[src/rtl/syn_lb_pkg.sv]
// Shared definitions for the cortex Local Bus router: FSM encoding, error/IRQ constants
// and the block codes of the blocks hanging off the router.
package syn_lb_pkg;

  typedef enum logic {
    ST_IDLE = 1'b0,
    ST_WAIT = 1'b1
  } lb_state_e;

  localparam logic [31:0] LB_ERR_DATA     = 32'hDEAD_DEAD;
  localparam logic [3:0]  LB_IRQ_CLR_CODE = 4'hF;

  localparam logic [3:0] BLK_ACORTEX      = 4'd0;
  localparam logic [3:0] BLK_VCORTEX      = 4'd1;
  localparam logic [3:0] BLK_FGYRUS_LCHNL = 4'd2;
  localparam logic [3:0] BLK_FGYRUS_RCHNL = 4'd3;

  localparam int ERR_CNT_W = 8;

endpackage

[src/rtl/syn_lb_rsp_mux.sv]
// Selects the valid strobes and read data of the block currently owning the outstanding
// transaction. Purely combinational; sel_i is the registered block code.
module syn_lb_rsp_mux #(
  parameter int P_NUM_BLKS  = 4,
  parameter int P_LB_DATA_W = 32,
  parameter int P_CODE_W    = 4
) (
  input  logic [P_CODE_W-1:0]               sel_i,
  input  logic [P_NUM_BLKS-1:0]             rd_valid_i,
  input  logic [P_NUM_BLKS-1:0]             wr_valid_i,
  input  logic [P_NUM_BLKS*P_LB_DATA_W-1:0] rd_data_i,
  output logic                              rd_valid_o,
  output logic                              wr_valid_o,
  output logic [P_LB_DATA_W-1:0]            rd_data_o
);

  always_comb begin
    rd_valid_o = 1'b0;
    wr_valid_o = 1'b0;
    rd_data_o  = '0;
    for (int i = 0; i < P_NUM_BLKS; i++) begin
      if (sel_i == P_CODE_W'(i)) begin
        rd_valid_o = rd_valid_i[i];
        wr_valid_o = wr_valid_i[i];
        rd_data_o  = rd_data_i[i*P_LB_DATA_W +: P_LB_DATA_W];
      end
    end
  end

endmodule

[src/rtl/syn_lb_router.sv]
// Local Bus router: decodes the block code, forwards one transaction at a time, times out
// silent blocks and keeps a saturating count of every error, drop and stray valid.
module syn_lb_router
  import syn_lb_pkg::*;
#(
  parameter int                     P_NUM_BLKS     = 4,
  parameter int                     P_LB_ADDR_W    = 16,
  parameter int                     P_LB_DATA_W    = 32,
  parameter int                     P_BLK_ADDR_W   = 12,
  parameter int                     P_CODE_W       = 4,
  parameter logic [P_CODE_W-1:0]    P_IRQ_CLR_CODE = LB_IRQ_CLR_CODE,
  parameter int                     P_TIMEOUT_CYC  = 1023,
  parameter logic [P_LB_DATA_W-1:0] P_ERR_DATA     = LB_ERR_DATA
) (
  input  logic                              clk_ir,
  input  logic                              rst_il,
  input  logic                              lb_rd_en_ih,
  input  logic                              lb_wr_en_ih,
  input  logic [P_LB_ADDR_W-1:0]            lb_addr_id,
  input  logic [P_LB_DATA_W-1:0]            lb_wr_data_id,
  output logic                              lb_rd_valid_od,
  output logic [P_LB_DATA_W-1:0]            lb_rd_data_od,
  output logic                              lb_wr_valid_od,
  output logic                              lb_err_oh,
  output logic                              lb_busy_oh,
  output logic                              irq_rst_oh,
  output logic [P_NUM_BLKS-1:0]             blk_wr_en_od,
  output logic [P_NUM_BLKS-1:0]             blk_rd_en_od,
  output logic [P_BLK_ADDR_W-1:0]           blk_addr_od,
  output logic [P_LB_DATA_W-1:0]            blk_wr_data_od,
  input  logic [P_NUM_BLKS-1:0]             blk_wr_valid_id,
  input  logic [P_NUM_BLKS-1:0]             blk_rd_valid_id,
  input  logic [P_NUM_BLKS*P_LB_DATA_W-1:0] blk_rd_data_id,
  output logic [ERR_CNT_W-1:0]              err_cnt_od
);

  localparam int CNT_W = $clog2(P_TIMEOUT_CYC + 1);
  localparam logic [P_CODE_W:0] NUM_BLKS_C = (P_CODE_W + 1)'(P_NUM_BLKS);

  lb_state_e                 state_q, state_d;
  logic [CNT_W-1:0]          tmo_q, tmo_d;
  logic [P_CODE_W-1:0]       sel_q, sel_d;
  logic                      dir_wr_q, dir_wr_d;
  logic                      rd_valid_q, rd_valid_d;
  logic                      wr_valid_q, wr_valid_d;
  logic                      err_q, err_d;
  logic                      irq_q, irq_d;
  logic [P_NUM_BLKS-1:0]     blk_wr_en_q, blk_wr_en_d;
  logic [P_NUM_BLKS-1:0]     blk_rd_en_q, blk_rd_en_d;
  logic [P_BLK_ADDR_W-1:0]   blk_addr_q, blk_addr_d;
  logic [P_LB_DATA_W-1:0]    blk_wdata_q, blk_wdata_d;
  logic [P_LB_DATA_W-1:0]    rd_data_q, rd_data_d;
  logic [ERR_CNT_W-1:0]      err_cnt_q, err_cnt_d;

  logic                      req;
  logic [P_CODE_W-1:0]       req_code;
  logic                      req_mapped;
  logic [P_NUM_BLKS-1:0]     code_oh, sel_oh;
  logic [P_NUM_BLKS-1:0]     rd_expect, wr_expect;
  logic                      stray;
  logic                      req_err, tmo_err;
  logic                      hit_rd, hit_wr, hit;
  logic [P_LB_DATA_W-1:0]    hit_data;
  logic [ERR_CNT_W:0]        cnt_sum;

  assign req        = lb_rd_en_ih | lb_wr_en_ih;
  assign req_code   = lb_addr_id[P_LB_ADDR_W-1 -: P_CODE_W];
  assign req_mapped = ({1'b0, req_code} < NUM_BLKS_C);

  generate
    for (genvar gi = 0; gi < P_NUM_BLKS; gi++) begin : g_onehot
      assign code_oh[gi] = (req_code == P_CODE_W'(gi));
      assign sel_oh[gi]  = (sel_q == P_CODE_W'(gi));
    end
  endgenerate

  // Only the selected block's valid in the pending direction is legal; anything else is stray.
  assign rd_expect = (state_q == ST_WAIT && !dir_wr_q) ? sel_oh : '0;
  assign wr_expect = (state_q == ST_WAIT &&  dir_wr_q) ? sel_oh : '0;
  assign stray     = (|(blk_rd_valid_id & ~rd_expect)) | (|(blk_wr_valid_id & ~wr_expect));

  syn_lb_rsp_mux #(
    .P_NUM_BLKS  (P_NUM_BLKS),
    .P_LB_DATA_W (P_LB_DATA_W),
    .P_CODE_W    (P_CODE_W)
  ) u_rsp_mux (
    .sel_i      (sel_q),
    .rd_valid_i (blk_rd_valid_id),
    .wr_valid_i (blk_wr_valid_id),
    .rd_data_i  (blk_rd_data_id),
    .rd_valid_o (hit_rd),
    .wr_valid_o (hit_wr),
    .rd_data_o  (hit_data)
  );

  assign hit = dir_wr_q ? hit_wr : hit_rd;

  always_comb begin
    state_d     = state_q;
    tmo_d       = tmo_q;
    sel_d       = sel_q;
    dir_wr_d    = dir_wr_q;
    blk_addr_d  = blk_addr_q;
    blk_wdata_d = blk_wdata_q;
    rd_data_d   = rd_data_q;
    rd_valid_d  = 1'b0;
    wr_valid_d  = 1'b0;
    err_d       = 1'b0;
    irq_d       = 1'b0;
    blk_wr_en_d = '0;
    blk_rd_en_d = '0;
    req_err     = 1'b0;
    tmo_err     = 1'b0;

    unique case (state_q)
      ST_IDLE: begin
        if (req) begin
          sel_d       = req_code;
          dir_wr_d    = lb_wr_en_ih;
          blk_addr_d  = lb_addr_id[P_BLK_ADDR_W-1:0];
          blk_wdata_d = lb_wr_data_id;
          if (lb_rd_en_ih && lb_wr_en_ih) begin
            wr_valid_d = 1'b1;
            err_d      = 1'b1;
            req_err    = 1'b1;
          end else if (req_mapped) begin
            blk_wr_en_d = lb_wr_en_ih ? code_oh : '0;
            blk_rd_en_d = lb_rd_en_ih ? code_oh : '0;
            tmo_d       = '0;
            state_d     = ST_WAIT;
          end else if (req_code == P_IRQ_CLR_CODE) begin
            irq_d      = 1'b1;
            wr_valid_d = lb_wr_en_ih;
            rd_valid_d = lb_rd_en_ih;
            if (lb_rd_en_ih) rd_data_d = '0;
          end else begin
            wr_valid_d = lb_wr_en_ih;
            rd_valid_d = lb_rd_en_ih;
            err_d      = 1'b1;
            req_err    = 1'b1;
            if (lb_rd_en_ih) rd_data_d = P_ERR_DATA;
          end
        end
      end
      ST_WAIT: begin
        req_err = req;
        // A hit in the timeout cycle still wins over the error response.
        if (hit) begin
          wr_valid_d = dir_wr_q;
          rd_valid_d = !dir_wr_q;
          if (!dir_wr_q) rd_data_d = hit_data;
          state_d = ST_IDLE;
        end else if (tmo_q == CNT_W'(P_TIMEOUT_CYC)) begin
          wr_valid_d = dir_wr_q;
          rd_valid_d = !dir_wr_q;
          err_d      = 1'b1;
          tmo_err    = 1'b1;
          if (!dir_wr_q) rd_data_d = P_ERR_DATA;
          state_d = ST_IDLE;
        end else begin
          tmo_d = tmo_q + CNT_W'(1);
        end
      end
      default: state_d = ST_IDLE;
    endcase

    cnt_sum   = {1'b0, err_cnt_q} + (ERR_CNT_W + 1)'(req_err) + (ERR_CNT_W + 1)'(tmo_err)
              + (ERR_CNT_W + 1)'(stray);
    err_cnt_d = cnt_sum[ERR_CNT_W] ? '1 : cnt_sum[ERR_CNT_W-1:0];
  end

  always_ff @(posedge clk_ir or negedge rst_il) begin
    if (!rst_il) begin
      state_q     <= ST_IDLE;
      tmo_q       <= '0;
      sel_q       <= '0;
      dir_wr_q    <= 1'b0;
      rd_valid_q  <= 1'b0;
      wr_valid_q  <= 1'b0;
      err_q       <= 1'b0;
      irq_q       <= 1'b0;
      blk_wr_en_q <= '0;
      blk_rd_en_q <= '0;
      blk_addr_q  <= '0;
      blk_wdata_q <= '0;
      rd_data_q   <= '0;
      err_cnt_q   <= '0;
    end else begin
      state_q     <= state_d;
      tmo_q       <= tmo_d;
      sel_q       <= sel_d;
      dir_wr_q    <= dir_wr_d;
      rd_valid_q  <= rd_valid_d;
      wr_valid_q  <= wr_valid_d;
      err_q       <= err_d;
      irq_q       <= irq_d;
      blk_wr_en_q <= blk_wr_en_d;
      blk_rd_en_q <= blk_rd_en_d;
      blk_addr_q  <= blk_addr_d;
      blk_wdata_q <= blk_wdata_d;
      rd_data_q   <= rd_data_d;
      err_cnt_q   <= err_cnt_d;
    end
  end

  assign lb_rd_valid_od = rd_valid_q;
  assign lb_rd_data_od  = rd_data_q;
  assign lb_wr_valid_od = wr_valid_q;
  assign lb_err_oh      = err_q;
  assign lb_busy_oh     = (state_q == ST_WAIT);
  assign irq_rst_oh     = irq_q;
  assign blk_wr_en_od   = blk_wr_en_q;
  assign blk_rd_en_od   = blk_rd_en_q;
  assign blk_addr_od    = blk_addr_q;
  assign blk_wr_data_od = blk_wdata_q;
  assign err_cnt_od     = err_cnt_q;

endmodule
[config.mk]
export PLATFORM = asap7
export DESIGN_NAME = syn_lb_router
export DESIGN_NICKNAME = d
export VERILOG_FILES = /design/src/rtl/syn_lb_pkg.sv /design/src/rtl/syn_lb_rsp_mux.sv /design/src/rtl/syn_lb_router.sv
export SDC_FILE = /design/constraint.sdc
export NUM_CORES = 1
export LEC_CHECK = 0
export BUFFER_PORTS_ARGS = -buffer_cell BUFx2_ASAP7_75t_R
export CAP_MARGIN = 20
export CORE_MARGIN = 2
export CORE_UTILIZATION = 30
export CORNER = WC
export CTS_CLUSTER_DIAMETER = 50
export DETAILED_ROUTE_END_ITERATION = 8
export GPL_TIMING_DRIVEN = 0
export PLACE_DENSITY = 0.57
export SLEW_MARGIN = 20
export SYNTH_ARGS = -nofsm -noshare
export SYNTH_HDL_FRONTEND = slang
export SYNTH_SLANG_ARGS = --single-unit
[constraint.sdc]
# times in ps, capacitances in fF
create_clock -name clk_ir -period 1230 [get_ports clk_ir]
set_input_delay 61.5 -clock clk_ir [delete_from_list [all_inputs] [get_ports clk_ir]]
set_output_delay 61.5 -clock clk_ir [all_outputs]
set_load 2 [all_outputs]
**Word level (Yosys, flattened, before mapping)**

Index checks and enable logic that the tools add are counted.

- Register bits after elaboration: 112
- Output and inout bits: 97
- Word-level logic and storage cells: 130
- Bits of input ports: 188

- Reduce and logical (&&, ||, !) cells: 11
- Bitwise operators: 7
- Equality and inequality tests: 18
- $add $sub $neg: 4
- Mux-type cells: 75
- Magnitude comparators: 1

Operator list:

| operator | count |
|---|---|
| two-way mux 32 bit | 14 |
| one-hot mux 32 bit (2 select lines) | 1 |
| two-way mux 10 bit | 5 |
| two-way mux 4 bit | 12 |
| two-way mux 1 bit | 36 |
| one-hot mux 10 bit (2 select lines) | 1 |
| adder 9 x 1 -> 9 bit | 2 |
| == test 4 x 2 -> 1 bit (second input constant) | 4 |
| inequality test 2 bit (second input constant) | 7 |
| adder 10 x 1 -> 10 bit (second input constant) | 1 |
| == test 10 bit (second input constant) | 1 |
| one-hot mux 1 bit (2 select lines) | 5 |
| adder 8 x 1 -> 9 bit | 1 |
| bitwise AND 4 bit | 2 |
| == test 4 x 1 -> 1 bit (second input constant) | 2 |
| zero test 4 bit | 2 |
| two-way mux 8 bit | 1 |
| inverter 4 bit | 2 |
| OR reduction 4 bit | 2 |
| AND reduction 7 bit | 1 |
| inequality test 3 bit (second input constant) | 2 |
| AND reduction 5 bit | 1 |
| == test 4 bit (second input constant) | 1 |
| < comparator 4 x 3 -> 1 bit (second input constant) | 1 |
| other kinds (6) | 9 |

**Longest topological paths before layout**

Gate-level depths: netlist of the first run.

- Word-level depth: 11
- Depth in mapped cells: 14
- Depth with buffers taken out: 13

**Cells and area by module**

Synthesis of the first run repeated with hierarchy kept, for this count alone.

- Cells, all modules: 698
- Area total of the unflattened synthesis: 93.997 sq um

By module, submodules not included:

| module | cells each | times used | seq. area each (sq um) | area each (sq um) |
|---|---|---|---|---|
| syn_lb_router | 537 | 1 | 42.457 | 77.114 |
| syn_lb_rsp_mux | 161 | 1 | 0.000 | 16.884 |

**Worst setup path after synthesis of the first run**

Ideal clock, no wire load.

- Path kind: reg2reg
- Start point: register tmo_q[0]
- End point: register err_cnt_q[2] (netlist: err_cnt_od[2])
- Data required time: 1196.3 ps
- Arrival time: 828.5 ps
- Buffers on the path: 1
- Setup slack: 367.8 ps
- Stages on the path, launching flop included: 13
- Clock period less this slack: 862.2 ps
- Setup time: 33.7 ps
- Cells stage by stage: DFFASRHQNx1 -> OR4x1 -> OR5x1 -> OR5x1 -> BUFx2 -> FAx1 -> AND2x2 -> FAx1 -> OR3x1 -> OR2x2 -> OR3x1 -> NOR2x1 -> OR2x2

- Word-level cells in the longest chain between the ends: 7

Ends and longest elaborated chain:

| element | line | source |
|---|---|---|
| start, declared | syn_lb_router.sv:41 | `logic [CNT_W-1:0] tmo_q, tmo_d;` |
| start signal, assigned | syn_lb_router.sv:190 | `tmo_q <= tmo_d;` |
| == test 10 bit | syn_lb_router.sv:153 | `end else if (tmo_q == CNT_W'(P_TIMEOUT_CYC)) begin` |
| two-way mux 1 bit | syn_lb_router.sv:153 |  |
| two-way mux 1 bit | syn_lb_router.sv:148 | `if (hit) begin` |
| two-way mux 1 bit | syn_lb_router.sv:115 | `unique case (state_q)` |
| adder 9 x 1 -> 9 bit | syn_lb_router.sv:167 | `cnt_sum = {1'b0, err_cnt_q} + (ERR_CNT_W + 1)'(req_err) + (ERR_CNT_W + 1)'(tmo_err)` |
| adder 9 x 1 -> 9 bit | syn_lb_router.sv:168 | `+ (ERR_CNT_W + 1)'(stray);` |
| two-way mux 8 bit | syn_lb_router.sv:169 | `err_cnt_d = cnt_sum[ERR_CNT_W] ? '1 : cnt_sum[ERR_CNT_W-1:0];` |
| named net err_cnt_d[2] | syn_lb_router.sv:53 | `logic [ERR_CNT_W-1:0] err_cnt_q, err_cnt_d;` |
| end signal, assigned | syn_lb_router.sv:202 | `err_cnt_q <= err_cnt_d;` |
| end, declared | syn_lb_router.sv:53 |  |

The timed path passes the listed nets, and every way through them passes these cells.
A chain may end at the register's enable or synchronous reset.

**Worst setup path in the final report of the first run**

- Start point: register sel_q[2]
- End point: register err_cnt_q[2] (netlist: err_cnt_od[2])

- Word-level cells in the longest chain between the ends: 11
- Elaborated cells between the ends (all ways): 27
- Classes of those cells: add/sub (2); eq/ne (3); mux (14); bitwise (5); reduce/logical (3)

Ends and longest elaborated chain:

| element | line | source |
|---|---|---|
| start, declared | syn_lb_router.sv:42 | `logic [P_CODE_W-1:0] sel_q, sel_d;` |
| start signal, assigned | syn_lb_router.sv:191 | `sel_q <= sel_d;` |
| zero test 4 bit | syn_lb_rsp_mux.sv:22, syn_lb_router.sv:73 |  |
| two-way mux 1 bit (4 in a row) | syn_lb_rsp_mux.sv:22 | `if (sel_i == P_CODE_W'(i)) begin` |
| two-way mux 1 bit | syn_lb_router.sv:96 | `assign hit = dir_wr_q ? hit_wr : hit_rd;` |
| two-way mux 1 bit | syn_lb_router.sv:148 |  |
| two-way mux 1 bit | syn_lb_router.sv:115 |  |
| adder 9 x 1 -> 9 bit | syn_lb_router.sv:167 |  |
| adder 9 x 1 -> 9 bit (*) | syn_lb_router.sv:168 |  |
| two-way mux 8 bit (*) | syn_lb_router.sv:169 |  |
| named net err_cnt_d[2] | syn_lb_router.sv:53 |  |

The timed path passes the listed nets; every way through them passes the cells marked *.

==> results.md, run 1 <==
* Status: completed
* RR Startpoint: sel_q[2]
* Worst Path Required at 1304 ps
* CTS clock-pin slew for the worst setup and hold paths at 51 ps
* Max Clk Rate at 1040 MHz
* Pin count of the biggest net entering global routing at 40
* Total routed wirelength at 3.09 mm
* CTS sink count at 112
* Post-synth cell types at 31
* Slowest stage cell, crit path: DFFASRHQNx1
* PortBufs at 282
* Final setup viols at 0
* CTS tree: done
* Number of global-route vias before repair at 7548
* Post-cts sizing count at 0
* Share of cells above drive strength 1 at 0.435
* Worst path depth at 14
* Synth-to-Final Area Change at 39.0%
* CP Capture Point: err_cnt_od[2]
* Max-cap violations at 0
* LEAKAGE at 1560 nW
* Clock skew at 9.04 ps
* Min-delay worst type: input port to flip-flop
* Gpl congestion at 0.593
* Die Area at 464 um^2
* CTS Root Cell: BUFx4
* Peak VDD IR at 0.464 mV
* Worst path arrival time at 1033 ps
* WL M4 at 513 um
* CTS buffer count at 9
* R2R setup slack at 272 ps
* Crit path max-delay family: simple AND/OR/NAND/NOR gates
* Crit-path max cell delay at 111 ps
* R2R cell count at 14
* Clock latency on the worst-skew pair at 102 ps
* WL per Instance at 2.41 um
* RSZ-0062 raised after global routing: false
* CP Launch Point: sel_q[2]
* Finished Cell Area at 128 um^2
* Post-route ant nets at 0
* Post-route M2 wirelength at 1.18 mm
* Via Count at 8485
* Cell Rows at 64
* Crit end category: flip-flop
* Final setup TNS at 0 ps
* Core area at 301 um^2
* Syn. warnings at 1
* Critical-path cell list: AND3x1, AND2x2, BUFx2, BUFx2, OA222x2, AND4x1, FAx1, AND2x2, FAx1, OR3x1, OR2x2, OR3x1, NOR2x1, OR2x2
* Synthesized cell area at 92.2 um^2
* Worst-margin pin slew at 110 ps
* Dpl hpwl at 2.48 mm
* Worst path bufs/invs at 2
* Post-synthesis cell count at 688
* Fin cells at 1280
* Chip Height at 21.5 um
* Nets@finish at 1337
* Number of vias per cell at 6.63
* Sequential share of the synthesized area at 0.460
* First-pass GRT wire length at 4.47 mm
* Tcrit/Tclk final at 0.779
* Placed inst area at 122 um^2
* Seq cells post-synth at 112
* M3 wire len at 1.23 mm
* Syn_area_per_cell at 0.134 um^2
* Initial Util at 0.306
* Worst-path fanout max at 10
* H-tree depth at 3
* Ports at 285
* Tot GR Track Use at 0.0771
* Hold Vio Cnt, Final at 0
* DRT iter0 DRCs at 207
* R2r endpoint: err_cnt_od[2]
* Post-Place Cells at 1211
* Tmin final at 958 ps
* CP Class: flip-flop to flip-flop
* Total grt overflow at 0
* Drt first pass iters at 4
* Max transition margin at 0.655
* CTS max path bufs at 2
* Crit start category: flip-flop
* Final Max Tran Viols at 0
* Cell Pwr Density at 1130 mW/mm^2
* Residual DRC at 0
* Die width at 21.5 um
* Antenna cell count at 0
==> placed cells by master, fill, tap and decap left out, types with 2 or more instances in the layout <==
master,netlist,layout
AO21x2,5,5
BUFx10,0,3
NOR3x1,2,2
AND4x1,10,10
AO21x1,81,81
OA21x2,6,6
INVx1,121,121
OR5x1,2,2
AO221x1,12,12
OAI21x1,27,27
NOR2x1,44,44
OA211x2,14,14
BUFx3,4,4
AND2x2,55,55
TIEHIx1,1,112
XOR2x2,2,2
DFFASRHQNx1,112,112
FAx1,2,2
BUFx2,50,382
AND3x1,8,8
OR3x1,32,32
AO22x1,12,12
INVx6,0,2
OR4x1,8,8
BUFx16f,0,2
AO32x1,57,57
OR2x2,8,8
NAND2x1,7,7
BUFx4,0,9
==> how the worst min path moves through the flow <==
| stage | from | end | slack [ps] | cells after the start |
|---|---|---|---|---|
| finish | lb_wr_en_ih | dir_wr_q | 10 | 3 |
| global route | lb_wr_en_ih | dir_wr_q | 4 | 3 |
| CTS | lb_wr_data_id[18] | blk_wr_data_od[18] | 0.07 | 3 |
| detailed placement | rst_il | blk_wr_data_od[5] | 73 | 1 |
| global placement | lb_rd_data_od[9] | lb_rd_data_od[9] | 98 | 2 |
| floorplan | rst_il | blk_addr_od[0] | 33 | 0 |
==> tightest hold or removal path, cell delays in order <==
cell     delay [ps]
BUFx2            36
NAND2x1          26
NAND2x1          16
==> logic make-up after synthesis <==
family | Yosys count | share of synthesized area
XOR/XNOR | 2 | 0.00348
flip-flops | 112 | 0.460
AO/OA/AOI/OAI | 218 | 0.256
buffers and inverters | 175 | 0.101
AND/OR/NAND/NOR | 177 | 0.174
adder cells (fa/ha/maj) | 3 | 0.00585
other | 1 | 0.000474
==> cell usage after synthesis <==
| cell | n | area [um^2] |
|---|---|---|
| INVx1 | 121 | 5.29 |
| AO21x1 | 81 | 7.09 |
| AO22x1 | 12 | 1.57 |
| BUFx2 | 50 | 3.65 |
| OR3x1 | 32 | 2.80 |
| XOR2x2 | 2 | 0.321 |
| AO21x2 | 5 | 0.510 |
| AO222x2 | 1 | 0.175 |
| OA21x2 | 6 | 0.612 |
| DFFASRHQNx1 | 112 | 42.5 |
| BUFx3 | 4 | 0.350 |
| AND2x2 | 55 | 4.81 |
| FAx1 | 2 | 0.408 |
| MAJx2 | 1 | 0.131 |
| OA222x2 | 1 | 0.175 |
| OR4x1 | 8 | 0.816 |
| OAI21x1 | 27 | 3.15 |
| AO32x1 | 57 | 6.65 |
| AOI21x1 | 1 | 0.117 |
| TIEHIx1 | 1 | 0.0437 |
| AND4x1 | 10 | 1.02 |
| NOR2x2 | 1 | 0.146 |
| NOR3x1 | 2 | 0.321 |
| NOR2x1 | 44 | 3.85 |
| OA211x2 | 14 | 1.63 |
| OR2x2 | 8 | 0.700 |
| AO221x1 | 12 | 1.75 |
| OR5x1 | 2 | 0.233 |
| NAND2x1 | 7 | 0.612 |
| OAI22x1 | 1 | 0.146 |
| AND3x1 | 8 | 0.700 |
==> per-stage QoR <==
stage                      util  power (mW)  setup slack (ps)  hold WS, ps
after floorplan               -      0.0825               368         33.3
after global placement    0.403      0.0970               286         98.2
after detailed placement  0.405      0.0977               281         73.1
after CTS                 0.419       0.145               272       0.0670
after global routing      0.425       0.150               239         3.54
final                     0.425       0.144               272         10.1
==> layer usage <==
layer | part of all wire | global-route usage
M7 | 0 | 0
M2 | 0.38 | 0.174
M4 | 0.17 | 0.0512
M5 | 0.052 | 0.0259
M3 | 0.40 | 0.131
M6 | 0 | 0
==> sequential cells by signal, summed over array words and instances, names as in the netlist <==
register	flops
blk_wr_data_od	32
lb_rd_data_od	32
blk_addr_od	12
tmo_q	10
err_cnt_od	8
blk_rd_en_od	4
blk_wr_en_od	4
sel_q	4
dir_wr_q	1
irq_rst_oh	1
lb_busy_oh	1
lb_err_oh	1
lb_rd_valid_od	1
lb_wr_valid_od	1
==> power breakdown <==
group	switching, mW	internal (mW)	leakage [nW]
clock network	0.0304	0.0157	29.5
registers	0.00267	0.0594	247
logic	0.0160	0.0185	1280
total	0.0491	0.0936	1560
==> layout make-up <==
class / instances / area, um^2
fillers: 1621 / 173
inverters: 121 / 5.29
well taps: 128 / 3.73
clock buffers: 10 / 1.12
repair buffers: 337 / 25.4
clock inverters: 6 / 0.816
tie cells: 112 / 4.90
multi-input cells: 400 / 40.4
flip-flops and latches: 112 / 42.5
plain buffers: 54 / 3.99
==> what timing repair did <==
item,4_1_cts,5_1_grt
endpoints found under the hold margin,67,19
hold buffers,32,19
setup buffers,0,0
Power figures use the tool's default switching activity.
==> inputs of run 2 (changes only) <==
==> constraint.sdc (replaced) <==
# times in ps, capacitances in fF
create_clock -name clk_ir -period 970 [get_ports clk_ir]
set_input_delay 48.5 -clock clk_ir [delete_from_list [all_inputs] [get_ports clk_ir]]
set_output_delay 48.5 -clock clk_ir [all_outputs]
set_load 2 [all_outputs]
==> run 2 against run 1 <==
Worst hold slack better by 5.8 ps. Final area up 0.50%. Critical path depth unchanged. Cell count up 0.94%. Utilization up 0.21 points.
==> results.md, run 2 (same netlist as run 1, synthesis figures left out) <==
* Die width at 21.5 um (unchanged)
* Core area at 301 um^2 (unchanged)
* Dpl hpwl at 2.48 mm (unchanged)
* Number of global-route vias before repair at 7690 (+1.9%)
* Clock skew at 9.53 ps (+0.494 ps)
* Max-cap violations at 0 (unchanged)
* Chip Height at 21.5 um (unchanged)
* Via Count at 8567 (+0.97%)
* Max Clk Rate at 1070 MHz (+2.4%)
* CTS tree: done
* PortBufs at 282 (unchanged)
* Crit-path max cell delay at 106 ps (-5 ps)
* Antenna cell count at 0 (unchanged)
* Share of cells above drive strength 1 at 0.441 (+0.00583)
* Synth-to-Final Area Change at 39.6%
* WL M4 at 482 um (-6.0%)
* Crit start category: flip-flop
* CP Class: flip-flop to flip-flop
* RSZ-0062 raised after global routing: false
* CP Capture Point: err_cnt_od[2]
* Peak VDD IR at 0.626 mV (+35%)
* Hold Vio Cnt, Final at 0 (unchanged)
* Worst-margin pin slew at 232 ps (+121 ps)
* Cell Rows at 64 (unchanged)
* Post-Place Cells at 1211 (unchanged)
* Worst path arrival time at 1010 ps (-22 ps)
* Tot GR Track Use at 0.0778 (+0.000681)
* Ports at 285 (unchanged)
* M3 wire len at 1.26 mm (+1.9%)
* CTS sink count at 112 (unchanged)
* R2r endpoint: err_cnt_od[2]
* Cell Pwr Density at 1420 mW/mm^2 (+26%)
* Critical-path cell list: AND3x1, AND2x2, BUFx2, BUFx3, OA222x2, AND4x1, FAx1, AND2x2, FAx1, OR3x1, OR2x2, OR3x1, NOR2x1, OR2x2
* Total grt overflow at 0 (unchanged)
* Tcrit/Tclk final at 0.965 (+0.186)
* Gpl congestion at 0.593 (unchanged)
* Tmin final at 936 ps (-22.4 ps)
* Max transition margin at 0.275 (-0.380)
* Initial Util at 0.306 (unchanged)
* LEAKAGE at 1570 nW (+0.79%)
* H-tree depth at 3 (unchanged)
* CP Launch Point: sel_q[3]
* Setup slack at placement at 20.6 ps (-260 ps)
* DRT iter0 DRCs at 190 (-8.2%)
* Pin count of the biggest net entering global routing at 40 (unchanged)
* Post-route M2 wirelength at 1.21 mm (+3.1%)
* Commonest non-fill, non-tap cell in the layout: BUFx2
* Crit end category: flip-flop
* R2R cell count at 14 (unchanged)
* Min-delay worst type: input port to flip-flop
* Die Area at 464 um^2 (unchanged)
* CTS buffer count at 9 (unchanged)
* Drt first pass iters at 4 (unchanged)
* Worst setup margin at 34.3 ps (-238 ps)
* Status: completed
* CTS Root Cell: BUFx4
* Slowest stage cell, crit path: DFFASRHQNx1
* Total routed wirelength at 3.11 mm (+0.71%)
* Worst Path Required at 1045 ps (-260 ps)
* WL per Instance at 2.41 um (-0.22%)
* Number of vias per cell at 6.63 (about the same)
* Nets@finish at 1349 (+0.90%)
* Most frequent cells in the layout: 394 x BUFx2, 121 x INVx1, 112 x DFFASRHQNx1, 112 x TIEHIx1, 81 x AO21x1
* CTS clock-pin slew for the worst setup and hold paths at 53 ps (+2 ps)
* R2R setup slack at 34 ps (-238 ps)
* Residual DRC at 0 (unchanged)
* Layout Utilization at 0.427 (+0.00213)
* Post-route ant nets at 0 (unchanged)
* RR Startpoint: sel_q[3]
* Final Max Tran Viols at 0 (unchanged)
* Worst-path fanout max at 10 (unchanged)
* Clock latency on the worst-skew pair at 103 ps (about the same)
* CTS max path bufs at 2 (unchanged)
* Final setup TNS at 0 ps (unchanged)
* Final setup viols at 0 (unchanged)
* Fin cells at 1292 (+0.94%)
* First-pass GRT wire length at 4.53 mm (+1.3%)
-- run 2: changes by cell type in the layout (fill, tap and decap cells not counted), sizes merged --
| cell | change |
|---|---|
| BUF | +12 |
-- run 2: worst min-delay path by stage --
| stage | start | endpoint | cells after the start |
|---|---|---|---|
| after CTS | lb_addr_id[14] | sel_q[2] | 3 |
| after detailed placement | rst_il | blk_wr_data_od[5] | 1 |
| after global routing | lb_addr_id[8] | blk_addr_od[8] | 4 |
| final | lb_wr_data_id[13] | blk_wr_data_od[13] | 4 |
| after floorplan | rst_il | blk_addr_od[0] | 0 |
| after global placement | lb_addr_id[12] | blk_rd_en_od[3] | 2 |
-- run 2: layer usage --
layer / vias up / track usage / part of all wire
M7: - / 0 / 0
M6: 0 / 0 / 0
M5: 0 / 0.0246 / 0.049
M4: 145 / 0.0470 / 0.16
M3: 666 / 0.135 / 0.40
M2: 4565 / 0.179 / 0.39
M1: 3191 / - / -
-- run 2: layout make-up --
| type | count | area (um^2) |
|---|---|---|
| multi-input combinational | 400 | 40.4 |
| clock inverter | 6 | 0.816 |
| clock buffer | 10 | 1.12 |
| timing repair buffer | 349 | 26.0 |
| inverter | 121 | 5.29 |
| tie | 112 | 4.90 |
| tap | 128 | 3.73 |
| sequential | 112 | 42.5 |
| buffer | 54 | 4.01 |
| fill | 1619 | 173 |
-- run 2: repair_timing --
item / 4_1_cts / 5_1_grt
hold buffers: 60 / 2
setup buffers: 0 / 3
hold endpoints to repair: 105 / 2
setup endpoints to repair: 0 / 4
gates resized for setup: 0 / 1
-- run 2: report_power, final --
part	leakage (nW)	internal [mW]	switching (mW)	total [mW]
Combinational	1300	0.0235	0.0204	0.0452
Sequential	247	0.0753	0.00338	0.0790
Clock	29.5	0.0199	0.0388	0.0588
Total	1570	0.119	0.0626	0.183
-- run 2: critical path, delay by kind of cell, from the launching register on --
kind                     cells  cell delay, ps
AO/OA/AOI/OAI                1              55
adder cells (fa/ha/maj)      2             134
flip-flops                   1             106
AND/OR/NAND/NOR              9             497
buffers and inverters        2             112
-- run 2: metrics by stage --
step | cell area, um^2 | total power [mW] | hold WS (ps)
3_3_place_gp | 121 | 0.123 | 94.5
6_report | 129 | 0.183 | 15.9
3_5_place_dp | 122 | 0.123 | 60.1
4_1_cts | 128 | 0.184 | 1.79
2_1_floorplan | 97.1 | 0.104 | 20.3
5_1_grt | 129 | 0.190 | 6.76
